<file path="src/rtl/pss_generator.sv">
// NR PSS generator: m-sequence BPSK symbols on an AXI-stream master, one-shot or periodic trigger.
// Optional PSS_GEN_SUBCARRIER_MAP_EN frames the sequence inside a 240-symbol SSB with zero guards.
module pss_generator #(
    parameter int unsigned OUT_DW       = 32,
    parameter int          AMPLITUDE    = 8192,
    parameter int unsigned SSB_INTERVAL = 38400
) (
    input  logic              clk_i,
    input  logic              reset_i,
    input  logic [1:0]        N_id_2_i,
    input  logic              start_i,
    input  logic              auto_i,
    output logic [OUT_DW-1:0] m_axis_out_tdata,
    output logic              m_axis_out_tvalid,
    input  logic              m_axis_out_tready,
    output logic              m_axis_out_tlast,
    output logic              busy_o,
    output logic              overrun_o
);

    localparam int unsigned HalfDw = OUT_DW / 2;
    localparam int unsigned CntW   = (SSB_INTERVAL > 1) ? $clog2(SSB_INTERVAL) : 1;
    localparam logic [6:0]  Seed   = 7'b1110110;
    localparam logic [HalfDw-1:0] AmpPos = HalfDw'(AMPLITUDE);
    localparam logic [HalfDw-1:0] AmpNeg = HalfDw'(-AMPLITUDE);

`ifdef PSS_GEN_SUBCARRIER_MAP_EN
    localparam logic [7:0] LastSym    = 8'd239;
    localparam logic       FirstIsPss = 1'b0;
`else
    localparam logic [7:0] LastSym    = 8'd126;
    localparam logic       FirstIsPss = 1'b1;
`endif

    typedef enum logic [1:0] {StIdle, StSeed, StLoad, StRun} state_e;

    state_e            state_q;
    logic [6:0]        lfsr_q;
    logic [6:0]        seed_cnt_q;
    logic [1:0]        n_id_q;
    logic [7:0]        sym_idx_q;
    logic [CntW-1:0]   period_cnt_q;
    logic [OUT_DW-1:0] tdata_q;
    logic              tvalid_q;
    logic              tlast_q;
    logic              busy_q;
    logic              overrun_q;

    logic       auto_wrap;
    logic       trig;
    logic [6:0] seed_steps;
    logic [7:0] sym_next;
    logic       next_is_pss;

    function automatic logic [6:0] lfsr_step(input logic [6:0] s);
        return {s[4] ^ s[0], s[6:1]};
    endfunction

    function automatic logic [OUT_DW-1:0] map_bit(input logic b);
        return {{(OUT_DW - HalfDw){1'b0}}, (b ? AmpNeg : AmpPos)};
    endfunction

    assign auto_wrap = auto_i && (period_cnt_q == CntW'(SSB_INTERVAL - 1));
    assign trig      = start_i || auto_wrap;

    always_comb begin
        seed_steps = 7'd0;
        unique case (n_id_q)
            2'd1:    seed_steps = 7'd43;
            2'd2:    seed_steps = 7'd86;
            default: seed_steps = 7'd0;
        endcase
        sym_next = sym_idx_q + 8'd1;
`ifdef PSS_GEN_SUBCARRIER_MAP_EN
        next_is_pss = (sym_next >= 8'd56) && (sym_next <= 8'd182);
`else
        next_is_pss = 1'b1;
`endif
    end

    always_ff @(posedge clk_i or posedge reset_i) begin
        if (reset_i) begin
            period_cnt_q <= '0;
        end else if (!auto_i || auto_wrap) begin
            period_cnt_q <= '0;
        end else begin
            period_cnt_q <= period_cnt_q + 1'b1;
        end
    end

    always_ff @(posedge clk_i or posedge reset_i) begin
        if (reset_i) begin
            state_q    <= StIdle;
            lfsr_q     <= Seed;
            seed_cnt_q <= '0;
            n_id_q     <= '0;
            sym_idx_q  <= '0;
            tdata_q    <= '0;
            tvalid_q   <= 1'b0;
            tlast_q    <= 1'b0;
            busy_q     <= 1'b0;
            overrun_q  <= 1'b0;
        end else begin
            // Any trigger outside IDLE is dropped; the frame in flight continues untouched.
            overrun_q <= trig && (state_q != StIdle);
            unique case (state_q)
                StIdle: begin
                    if (trig) begin
                        if (N_id_2_i == 2'd3) begin
                            overrun_q <= 1'b1;
                        end else begin
                            n_id_q     <= N_id_2_i;
                            lfsr_q     <= Seed;
                            seed_cnt_q <= '0;
                            busy_q     <= 1'b1;
                            state_q    <= StSeed;
                        end
                    end
                end
                StSeed: begin
                    if (seed_cnt_q == seed_steps) begin
                        state_q <= StLoad;
                    end else begin
                        lfsr_q     <= lfsr_step(lfsr_q);
                        seed_cnt_q <= seed_cnt_q + 7'd1;
                    end
                end
                StLoad: begin
                    sym_idx_q <= '0;
                    tvalid_q  <= 1'b1;
                    tlast_q   <= 1'b0;
                    if (FirstIsPss) begin
                        tdata_q <= map_bit(lfsr_q[0]);
                        lfsr_q  <= lfsr_step(lfsr_q);
                    end else begin
                        tdata_q <= '0;
                    end
                    state_q <= StRun;
                end
                StRun: begin
                    if (tvalid_q && m_axis_out_tready) begin
                        if (sym_idx_q == LastSym) begin
                            tvalid_q <= 1'b0;
                            tlast_q  <= 1'b0;
                            busy_q   <= 1'b0;
                            state_q  <= StIdle;
                        end else begin
                            sym_idx_q <= sym_next;
                            tlast_q   <= (sym_next == LastSym);
                            // lfsr_q[0] already holds the bit for the next PSS symbol.
                            if (next_is_pss) begin
                                tdata_q <= map_bit(lfsr_q[0]);
                                lfsr_q  <= lfsr_step(lfsr_q);
                            end else begin
                                tdata_q <= '0;
                            end
                        end
                    end
                end
                default: state_q <= StIdle;
            endcase
        end
    end

    assign m_axis_out_tdata  = tdata_q;
    assign m_axis_out_tvalid = tvalid_q;
    assign m_axis_out_tlast  = tlast_q;
    assign busy_o            = busy_q;
    assign overrun_o         = overrun_q;

endmodule

</file>
<file path="config.mk">
export PLATFORM = ihp-sg13g2
export DESIGN_NAME = pss_generator
export DESIGN_NICKNAME = d
export VERILOG_FILES = /design/src/rtl/pss_generator.sv
export SDC_FILE = /design/constraint.sdc
export NUM_CORES = 1
export LEC_CHECK = 0
export ABC_CLOCK_PERIOD_IN_PS = 1240
export BUFFER_PORTS_ARGS = -buffer_cell sg13g2_buf_2
export CAP_MARGIN = 20
export CORE_UTILIZATION = 52
export DETAILED_ROUTE_END_ITERATION = 6
export HOLD_SLACK_MARGIN = 0.12
export PLACE_DENSITY = 0.78
export SLEW_MARGIN = 25
export SYNTH_ARGS = -nofsm -noshare
export SYNTH_HDL_FRONTEND = slang
export SYNTH_SLANG_ARGS = --single-unit
</file>
<file path="constraint.sdc">
create_clock -name clk_i -period 1.24 [get_ports clk_i]
set_input_delay 0.248 -clock clk_i [delete_from_list [all_inputs] [get_ports clk_i]]
set_output_delay 0.248 -clock clk_i [all_outputs]
set_load 0.01 [all_outputs]
</file>
==> results of run 1 <==
==> worst paths after layout <==
kind	from	to	slack (ns)	cells after the start
worst max-delay path	sym_idx_q[2]	sym_idx_q[3]	0.01	7
worst min-delay path	N_id_2_i[1]	n_id_q[1]	0.21	2
worst max register to register	sym_idx_q[2]	sym_idx_q[3]	0.01	7
worst min register to register	period_cnt_q[0]	period_cnt_q[0]	0.28	1
max in group asynchronous	reset_i	period_cnt_q[7]	0.64	3
min in group asynchronous	reset_i	lfsr_q[4]	0.30	2
==> placed cells by master (no fill, tap or decap), types with 10 or more instances in the layout <==
| cell type | netlist | layout |
|---|---|---|
| buf_1 | 40 | 48 |
| nand2_1 | 32 | 31 |
| o21ai_1 | 15 | 15 |
| buf_2 | 6 | 21 |
| a21oi_1 | 10 | 10 |
| nand3_1 | 20 | 20 |
| nor2_1 | 19 | 19 |
| a21o_1 | 11 | 10 |
| tielo | 1 | 29 |
| xor2_1 | 11 | 11 |
| buf_4 | 2 | 10 |
| dfrbpq_1 | 48 | 40 |
| inv_1 | 13 | 12 |
| nand2b_1 | 11 | 11 |
==> final cells by class <==
type | count | share of cell area (%)
Sequential cell | 48 | 41.3
Multi-Input combinational cell | 221 | 41.0
Timing Repair Buffer | 65 | 9.59
Clock buffer | 16 | 3.17
Inverter | 13 | 1.27
Tie cell | 29 | 3.67
==> per-layer routing <==
| metal | GRT usage [%] | vias to the layer above |
|---|---|---|
| Metal4 | 0 | 2 |
| Metal1 | - | 1241 |
| Metal3 | 10.6 | 63 |
| Metal2 | 16.3 | 1082 |
| Metal5 | 0 | - |
==> state kept, by name (all words and copies together) (netlist names) <==
name,cells
busy_o,1
m_axis_out_tlast,1
m_axis_out_tdata,2
overrun_o,1
lfsr_q,7
m_axis_out_tvalid,1
seed_cnt_q,7
period_cnt_q,16
state_q,2
n_id_q,2
sym_idx_q,8
==> stage by stage <==
stage	setup slack [ns]	total power (W)	instances
final	0.0149	0.00335	392
after global routing	-0.0391	0.00348	392
after CTS	0.0601	0.00336	384
after detailed placement	0.0303	0.00269	368
after global placement	0.0468	0.00267	368
after floorplan	0.00676	0.00259	360
==> what timing repair did <==
action,in CTS,in global routing
gates resized for setup,0,14
setup buffers,0,8
endpoints found under the setup margin,0,13
==> cells by family after synthesis <==
kind of cell / count (synthesis) / share of synthesized area, %
simple gates: 140 / 25.5
buf+inv: 62 / 9.06
compound gates: 55 / 11.8
flops: 48 / 45.5
xor+xnor: 17 / 4.78
mux: 9 / 3.16
other cells: 1 / 0.141
==> power by group through the flow <==
stage	clock network (W)	registers (W)	logic [W]
global placement	0	0.00234	0.000326
finish	0.000674	0.00233	0.000351
global route	0.000756	0.00234	0.000389
floorplan	0	0.00232	0.000267
CTS	0.000694	0.00232	0.000340
detailed placement	0	0.00235	0.000338
==> flow_summary.json, run 1 <==
{
  "grt_usage_pct": 6.56,
  "syn_avg_cell_area_um2": 15.6,
  "cts_buffer_depth": 2,
  "fin_setup_tns_ns": 0,
  "synth_most_common_cell": "dfrbpq_1",
  "dr.pass1.iters": 4,
  "antenna_cells": 0,
  "dp_hpwl_um": 6360,
  "numPortBuffers": 13,
  "grt_pass1_wl_um": 13600,
  "cts_tree": "done",
  "drt_wl_total_um": 8620,
  "power_frac_clock_pct": 20.1,
  "fillerInstances": 504,
  "hold_class": "in2reg",
  "die_h_um": 135,
  "synthFlopType": "dfrbpq_1",
  "wl_metal2_um": 4280,
  "design_area_mm2": 0.00573,
  "postLayoutCoreUtil_pct": 61.0,
  "grt_overflow": 0,
  "maxSlewViolCount": 0,
  "yosysTopAreaCellShare_pct": 45.5,
  "critPathTopFamily": "simple AND/OR/NAND/NOR gates",
  "worstPathArrival_ns": 1.34,
  "yosys-top-cells-count": "48 x dfrbpq_1, 40 x buf_1, 32 x nand2_1, 20 x nand3_1, 19 x nor2_1",
  "cts_sinks": 48,
  "whs_ns": 0.211,
  "period_share_pct": 98.8,
  "fin_nets": 394,
  "hold_viol": 0,
  "clock_latency_ns": 0.23,
  "timing.fmax_mhz": 816,
  "path_common_cell": "a21o_1",
  "numCtsBuffers": 9,
  "crit_path_top_delay_cell": "or4_1",
  "clk_pin_slew_worst_paths_ns": 0.05,
  "setup_violations": 0,
  "period_minus_slack_ns": 1.23,
  "synth_area_leaders": "dfrbpq_1 46%, buf_1 5.6%, nand2_1 4.5%",
  "placed_area_mm2": 0.00545,
  "fp.coreArea_mm2": 0.00939,
  "power_density_mw_per_mm2": 585,
  "first_iter_violations": 127,
  "synth_cell_types": 34,
  "critPathLaunchType": "flip-flop",
  "rsz0062_at_grt": "true",
  "n_tap_cell": 0,
  "ys_seq_elements": 48,
  "dieArea_mm2": 0.0181,
  "synth_cells": 332,
  "initial_core_util_pct": 55.0,
  "drv_fanout": 0,
  "netlist.top_cell.by_area": "dfrbpq_1",
  "avgRoutedWirePerCell_um": 22.0,
  "ant_nets": 0,
  "ys_seq_area_share_pct": 45.5,
  "yosysWarnings": 1,
  "synth_area_mm2": 0.00517,
  "slew_headroom_pct": 91.1,
  "cp-end-kind": "flip-flop",
  "comb_power_share_pct": 10.5,
  "hold_buffers": 0,
  "viasPerCell": 6.09,
  "status": "finished clean",
  "vias": 2388,
  "worst_slew_pin_slew_ns": 0.223,
  "internal-power_w": 0.00274,
  "syn2layout_area_growth_pct": 10.9,
  "io_pins": 43,
  "sw_frac_of_total_pct": 18.3,
  "multi_input_area_mm2": 0.00235,
  "routabilityCongestion": 0.556,
  "cts_root_buffer": "buf_4",
  "leakage_nw": 254,
  "cp_slowest_stage_delay_ns": 0.28,
  "maxCapViolCount": 0,
  "finalClockSkew_ns": 0.00697,
  "antenna_found_initial": 0,
  "drc_errors": 0,
  "row_count": 25,
  "wl_metal3_um": 4000,
  "final-seq-area_mm2": 0.00237,
  "vdd_drop_max_mv": 4.64,
  "critPathRequiredTime_ns": 1.35,
  "die_w_um": 135,
  "crit_type": "reg2reg",
  "critPathBufInv": 2,
  "critPathMaxFanout": 5,
  "cts_max_level": 3,
  "top_layer": "Metal5",
  "grt_max_degree": 9,
  "crit_chain": "nand4_1, or4_1, buf_2, a21o_1, buf_8, nand3_1, a21o_1",
  "seq_power_share_pct": 69.4,
  "drive_gt1_share_pct": 13.3,
  "wl_metal4_um": 339,
  "p_sw_w": 0.000614,
  "grt_pass1_vias": 2339
}
(Power assumes the default switching activity.)
==> run 2, diff against run 1 <==
==> config.mk (replaced) <==
export PLATFORM = ihp-sg13g2
export DESIGN_NAME = pss_generator
export DESIGN_NICKNAME = d
export VERILOG_FILES = /design/src/rtl/pss_generator.sv
export SDC_FILE = /design/constraint.sdc
export NUM_CORES = 1
export LEC_CHECK = 0
export ABC_CLOCK_PERIOD_IN_PS = 1200
export BUFFER_PORTS_ARGS = -buffer_cell sg13g2_buf_4
export CAP_MARGIN = 20
export CORE_UTILIZATION = 58
export DETAILED_ROUTE_END_ITERATION = 6
export HOLD_SLACK_MARGIN = 0.12
export PLACE_DENSITY = 0.82
export SLEW_MARGIN = 25
export SYNTH_ARGS = -nofsm -noshare
export SYNTH_HDL_FRONTEND = slang
export SYNTH_SLANG_ARGS = --single-unit
==> constraint.sdc (replaced) <==
create_clock -name clk_i -period 1.2 [get_ports clk_i]
set_input_delay 0.24 -clock clk_i [delete_from_list [all_inputs] [get_ports clk_i]]
set_output_delay 0.24 -clock clk_i [all_outputs]
set_load 0.01 [all_outputs]
==> run 2 against run 1 <==
Net effect: the run now ends with negative setup slack unresolved; clock power up 3.6%; critical path depth up 6; worst setup slack worse by 0.033 ns; sequential share of layout area down 1.8 points; register-to-register slack worse by 0.03 ns; worst hold slack worse by 0.015 ns; via count down 0.63%; critical path type unchanged; highest routed layer is now Metal4.
==> flow_summary.json, run 2 (synthesis gave the netlist of run 1 again) <==
{
  "status": "complete, but fails checks",
  "failed_checks": "negative setup slack",
  "largest_reg_flops": 16,
  "cts_root_buffer": "buf_4",
  "die_w_um": 129,
  "fillerInstances": 403,
  "leakage_nw": 192,
  "viasPerCell": 5.80,
  "dpl_worst_slack_ns": -0.0333,
  "n_tap_cell": 0,
  "antenna_found_initial": 0,
  "layout_common_cells": "55 x buf_1, 41 x dfrbpq_1, 30 x nand2_1, 29 x tielo, 27 x buf_4",
  "drive_gt1_share_pct": 15.6,
  "top_regs": "period_cnt_q (16), sym_idx_q (8)",
  "final_common_cell": "buf_1",
  "grt_overflow": 0,
  "setup_ws_ns": -0.0183,
  "hold_class": "in2reg",
  "cts_tree": "done",
  "min_delay_worst_endpoint": "n_id_q[1]",
  "holdPathStages": 2,
  "worstPathArrival_ns": 1.33,
  "grt_max_degree": 9,
  "dieArea_mm2": 0.0167,
  "drc_errors": 0,
  "initial_core_util_pct": 60.5,
  "setup_violations": 1,
  "finalClockSkew_ns": 0.00735,
  "crit_start": "period_cnt_q[0]",
  "numPortBuffers": 13,
  "finalNonFillerCells": 409,
  "vias": 2373,
  "grt_pass1_vias": 2322,
  "cts_buffer_depth": 2,
  "slew_headroom_pct": 92.1,
  "clk_pin_slew_worst_paths_ns": 0.05,
  "rrSetupSlack_ns": -0.02,
  "period_share_pct": 102,
  "critPathRequiredTime_ns": 1.32,
  "die_h_um": 129,
  "syn2layout_area_growth_pct": 15.9,
  "clock_latency_ns": 0.23,
  "cts_max_level": 3,
  "min_from": "N_id_2_i[1]",
  "total_power_w": 0.00350,
  "timing.rr.end": "period_cnt_q[0]",
  "fp.coreArea_mm2": 0.00853,
  "antenna_cells": 0,
  "cts_sinks": 48,
  "vdd_drop_max_mv": 3.19,
  "maxCapViolCount": 0,
  "r2r-start": "period_cnt_q[0]",
  "numCtsBuffers": 9,
  "ant_nets": 0,
  "first_iter_violations": 156,
  "worst_slew_pin_slew_ns": 0.197,
  "critPathMaxFanout": 5,
  "drt_wl_total_um": 8950,
  "drv_fanout": 0,
  "grt_pass1_wl_um": 13800,
  "row_count": 24,
  "grt_usage_pct": 7.28,
  "dr.pass1.iters": 4,
  "critPathLaunchType": "flip-flop",
  "timing.fmax_mhz": 821,
  "period_minus_slack_ns": 1.22,
  "power_density_mw_per_mm2": 584,
  "hold_viol": 0,
  "avgRoutedWirePerCell_um": 21.9,
  "rsz0062_at_grt": "true",
  "crit_type": "reg2reg",
  "placedCellCount": 367,
  "maxSlewViolCount": 0,
  "r2r_cells": 13,
  "io_pins": 43,
  "cp-end-kind": "flip-flop",
  "dp_hpwl_um": 6440,
  "fin_nets": 411,
  "routabilityCongestion": 0.552,
  "regMostFlops": "period_cnt_q"
}
## run 2: cell count changes in the layout (fill, tap and decap cells not counted)
cell,change
a21o_2,+1
buf_4,+17
nand2b_1,-1
dfrbpq_1,+1
nand2_2,+1
buf_2,-8
buf_8,+1
buf_1,+7
nand2_1,-1
dfrbpq_2,-1
a21o_1,-1
nand2b_2,+1
## run 2: repair_timing
action | CTS | global route
endpoints found under the setup margin | 0 | 21
resized for setup | 0 | 19
setup buffers | 0 | 27
hold buffers | 0 | 0
## run 2: stage by stage
| step | util, % | instance area, um2 | TNS (ns) | hold WS, ns |
|---|---|---|---|---|
| after global placement | 64.9 | 5540 | 0 | 0.270 |
| after global routing | 70.2 | 5990 | -0.330 | 0.175 |
| final | 70.2 | 5990 | -0.0183 | 0.197 |
| after floorplan | - | 5380 | 0 | 0.259 |
| after detailed placement | 64.9 | 5540 | -0.181 | 0.273 |
| after CTS | 67.0 | 5720 | 0 | 0.190 |
## run 2: final cells by class
| type | instances | area, um2 | share of cell area, % |
|---|---|---|---|
| sequential | 48 | 2360 | 39.5 |
| clock buffer | 16 | 181 | 3.03 |
| multi-input combinational | 221 | 2360 | 39.4 |
| inverter | 13 | 72.6 | 1.21 |
| timing repair buffer | 82 | 798 | 13.3 |
| tie | 29 | 210 | 3.52 |
## run 2: per-layer routing
layer	wire length [um]	vias to the layer above	GRT usage (%)	share of wire, %
Metal2	4870	1052	17.8	54
Metal1	-	1273	-	-
Metal5	0	-	0	0
Metal4	193	0	0	2.2
Metal3	3890	48	12.0	43
## run 2: worst max-delay path, cell delays in order, from the launching register on
cell	delay [ns]
dfrbpq_2	0.21
buf_1	0.09
buf_1	0.08
buf_1	0.07
buf_1	0.07
buf_1	0.07
buf_1	0.07
buf_1	0.07
buf_1	0.06
buf_1	0.07
buf_1	0.07
buf_1	0.07
buf_1	0.07
nor2_1	0.03
## run 2: how the worst max path moves through the flow
| stage | to |
|---|---|
| after floorplan | lfsr_q[6] |
| after global placement | seed_cnt_q[2] |
| after detailed placement | seed_cnt_q[4] |
| after CTS | seed_cnt_q[4] |
| after global routing | period_cnt_q[0] |
| final | period_cnt_q[0] |
## run 2: power breakdown
group	total [W]	internal, W	switching, W
combinational	0.000395	0.000199	0.000197
clock	0.000698	0.000341	0.000357
sequential	0.00240	0.00231	0.0000898
total	0.00350	0.00285	0.000643
==> run 3, diff against run 2 <==
--- a/config.mk
+++ b/config.mk
@@ -5,10 +5,10 @@
 export SDC_FILE = /design/constraint.sdc
 export NUM_CORES = 1
 export LEC_CHECK = 0
-export ABC_CLOCK_PERIOD_IN_PS = 1200
 export BUFFER_PORTS_ARGS = -buffer_cell sg13g2_buf_4
 export CAP_MARGIN = 20
 export CORE_UTILIZATION = 58
+export CTS_CLUSTER_DIAMETER = 100
 export DETAILED_ROUTE_END_ITERATION = 6
 export HOLD_SLACK_MARGIN = 0.12
 export PLACE_DENSITY = 0.82
==> constraint.sdc (replaced) <==
create_clock -name clk_i -period 1.17 [get_ports clk_i]
set_input_delay 0.234 -clock clk_i [delete_from_list [all_inputs] [get_ports clk_i]]
set_output_delay 0.234 -clock clk_i [all_outputs]
set_load 0.01 [all_outputs]
==> run 3 against run 2 <==
Net effect: the run still ends with negative setup slack unresolved; count of clock-buffer cells in the layout down 1; sequential share of layout area down 0.13 points; global-route usage up 0.43 points; register-to-register slack better by 0.02 ns; critical path depth down 7; design area up 0.88%; non-clock buffer count down 8; utilization up 0.62 points; fmax up 4.0%; critical path type unchanged; largest cell class is now multi-input gates.
==> flow_summary.json, run 3 (synthesis gave the netlist of run 1 again) <==
{
  "dieArea_mm2": 0.0167,
  "cts_buffer_depth": 2,
  "critPathTopFamily": "simple AND/OR/NAND/NOR gates",
  "largest_reg_flops": 16,
  "grt_max_degree": 9,
  "critPathMaxFanout": 7,
  "final_common_cell": "buf_1",
  "grt_overflow": 0,
  "clock_latency_ns": 0.24,
  "hold_class": "in2reg",
  "finalClockSkew_ns": 0.00787,
  "maxCapViolCount": 0,
  "cts_root_buffer": "buf_4",
  "io_pins": 43,
  "numPortBuffers": 13,
  "cts_sinks": 48,
  "worstPathArrival_ns": 1.29,
  "cp.depth": 6,
  "placedCellCount": 368,
  "syn2layout_area_growth_pct": 16.9,
  "antenna_found_initial": 0,
  "rrSetupSlack_ns": -0.001,
  "critPathRequiredTime_ns": 1.29,
  "path_common_cell": "or4_1",
  "grt_pass1_wl_um": 14500,
  "leakage_nw": 194,
  "drv_fanout": 0,
  "timing.fmax_mhz": 854,
  "cts_max_level": 3,
  "dp_hpwl_um": 6780,
  "status": "complete, but fails checks",
  "die_w_um": 129,
  "maxSlewViolCount": 0,
  "ant_nets": 0,
  "comb_power_share_pct": 11.6,
  "critPathLaunchType": "flip-flop",
  "crit_start": "sym_idx_q[2]",
  "power_density_mw_per_mm2": 595,
  "grt_pass1_vias": 2384,
  "period_share_pct": 100,
  "clk_pin_slew_worst_paths_ns": 0.05,
  "cp-end-kind": "flip-flop",
  "setup_violations": 1,
  "rsz0062_at_grt": "true",
  "top_regs": "period_cnt_q (16), sym_idx_q (8)",
  "avgRoutedWirePerCell_um": 23.3,
  "grt_usage_pct": 7.71,
  "period_minus_slack_ns": 1.17,
  "dr.pass1.iters": 4,
  "vias": 2385,
  "die_h_um": 129,
  "whs_ns": 0.192,
  "drc_errors": 0,
  "critPathBufInv": 1,
  "fp.coreArea_mm2": 0.00853,
  "timing.rr.end": "lfsr_q[6]",
  "slew_headroom_pct": 92.3,
  "finalNonFillerCells": 400,
  "r2r_cells": 6,
  "postLayoutCoreUtil_pct": 70.8,
  "worst_slew_pin_slew_ns": 0.193,
  "hold_buffers": 0,
  "antenna_cells": 0,
  "design_area_mm2": 0.00604,
  "cp_slowest_stage_delay_ns": 0.26,
  "power_frac_clock_pct": 19.8,
  "vdd_drop_max_mv": 5.76,
  "cts_tree": "done",
  "crit_chain": "nand4_1, or4_1, buf_4, nand2_2, a221oi_1, or4_1",
  "regMostFlops": "period_cnt_q",
  "r2r-start": "sym_idx_q[2]",
  "failed_checks": "negative setup slack",
  "hold_viol": 0,
  "row_count": 24,
  "internal-power_w": 0.00293,
  "sw_frac_of_total_pct": 18.5,
  "drt_wl_total_um": 9310,
  "routabilityCongestion": 0.549,
  "first_iter_violations": 125,
  "crit_path_top_delay_cell": "or4_1",
  "numCtsBuffers": 9,
  "fin_setup_tns_ns": -0.00124,
  "crit_type": "reg2reg",
  "fin_nets": 403,
  "layout_common_cells": "48 x buf_1, 34 x dfrbpq_1, 29 x nand2_1, 29 x tielo, 24 x buf_4",
  "placed_area_mm2": 0.00557,
  "p_sw_w": 0.000665,
  "n_tap_cell": 0,
  "crit_end": "lfsr_q[6]",
  "viasPerCell": 5.96,
  "drive_gt1_share_pct": 19.3,
  "seq_power_share_pct": 68.6,
  "setup_ws_ns": -0.00124,
  "initial_core_util_pct": 60.5
}
## run 3: area by class of cell
cell class	count	area, um2
Fill cell	393	2490
Multi-Input combinational cell	221	2410
Sequential cell	48	2380
Timing Repair Buffer	74	793
Tie cell	29	210
Clock buffer	15	174
Inverter	13	72.6
## run 3: metrics by stage
stage	worst slack, ns	power [W]
2_1_floorplan	-0.0273	0.00275
4_1_cts	-0.00325	0.00357
3_5_place_dp	-0.0493	0.00287
5_1_grt	-0.0588	0.00373
6_report	-0.00124	0.00359
3_3_place_gp	-0.0146	0.00285
## run 3: timing repair
action | 4_1_cts | 5_1_grt
resized for setup | 5 | 31
setup buffers | 4 | 14
endpoints found under the hold margin | 0 | 0
pin swaps | 1 | 20
setup endpoints to repair | 9 | 28
## run 3: metal layers
metal	track usage, %	wire (um)
Metal5	0	0
Metal4	0.0286	232
Metal3	11.6	4050
Metal2	20.2	5030
## run 3: how the worst min path moves through the flow
stage | start | to | slack [ns] | cells past startpoint
after floorplan | period_cnt_q[0] | period_cnt_q[0] | 0.26 | 1
after global placement | period_cnt_q[0] | period_cnt_q[0] | 0.27 | 1
after detailed placement | period_cnt_q[0] | period_cnt_q[0] | 0.28 | 1
after CTS | N_id_2_i[1] | n_id_q[1] | 0.19 | 2
after global routing | N_id_2_i[1] | n_id_q[1] | 0.18 | 2
final | N_id_2_i[1] | n_id_q[1] | 0.19 | 2
## run 3: power by group through the flow
stage	clock network, W	logic, W	registers (W)
final	0.000710	0.000416	0.00247
after global routing	0.000785	0.000459	0.00248
after CTS	0.000722	0.000381	0.00246
after detailed placement	0	0.000379	0.00249
after global placement	0	0.000366	0.00248
after floorplan	0	0.000283	0.00246
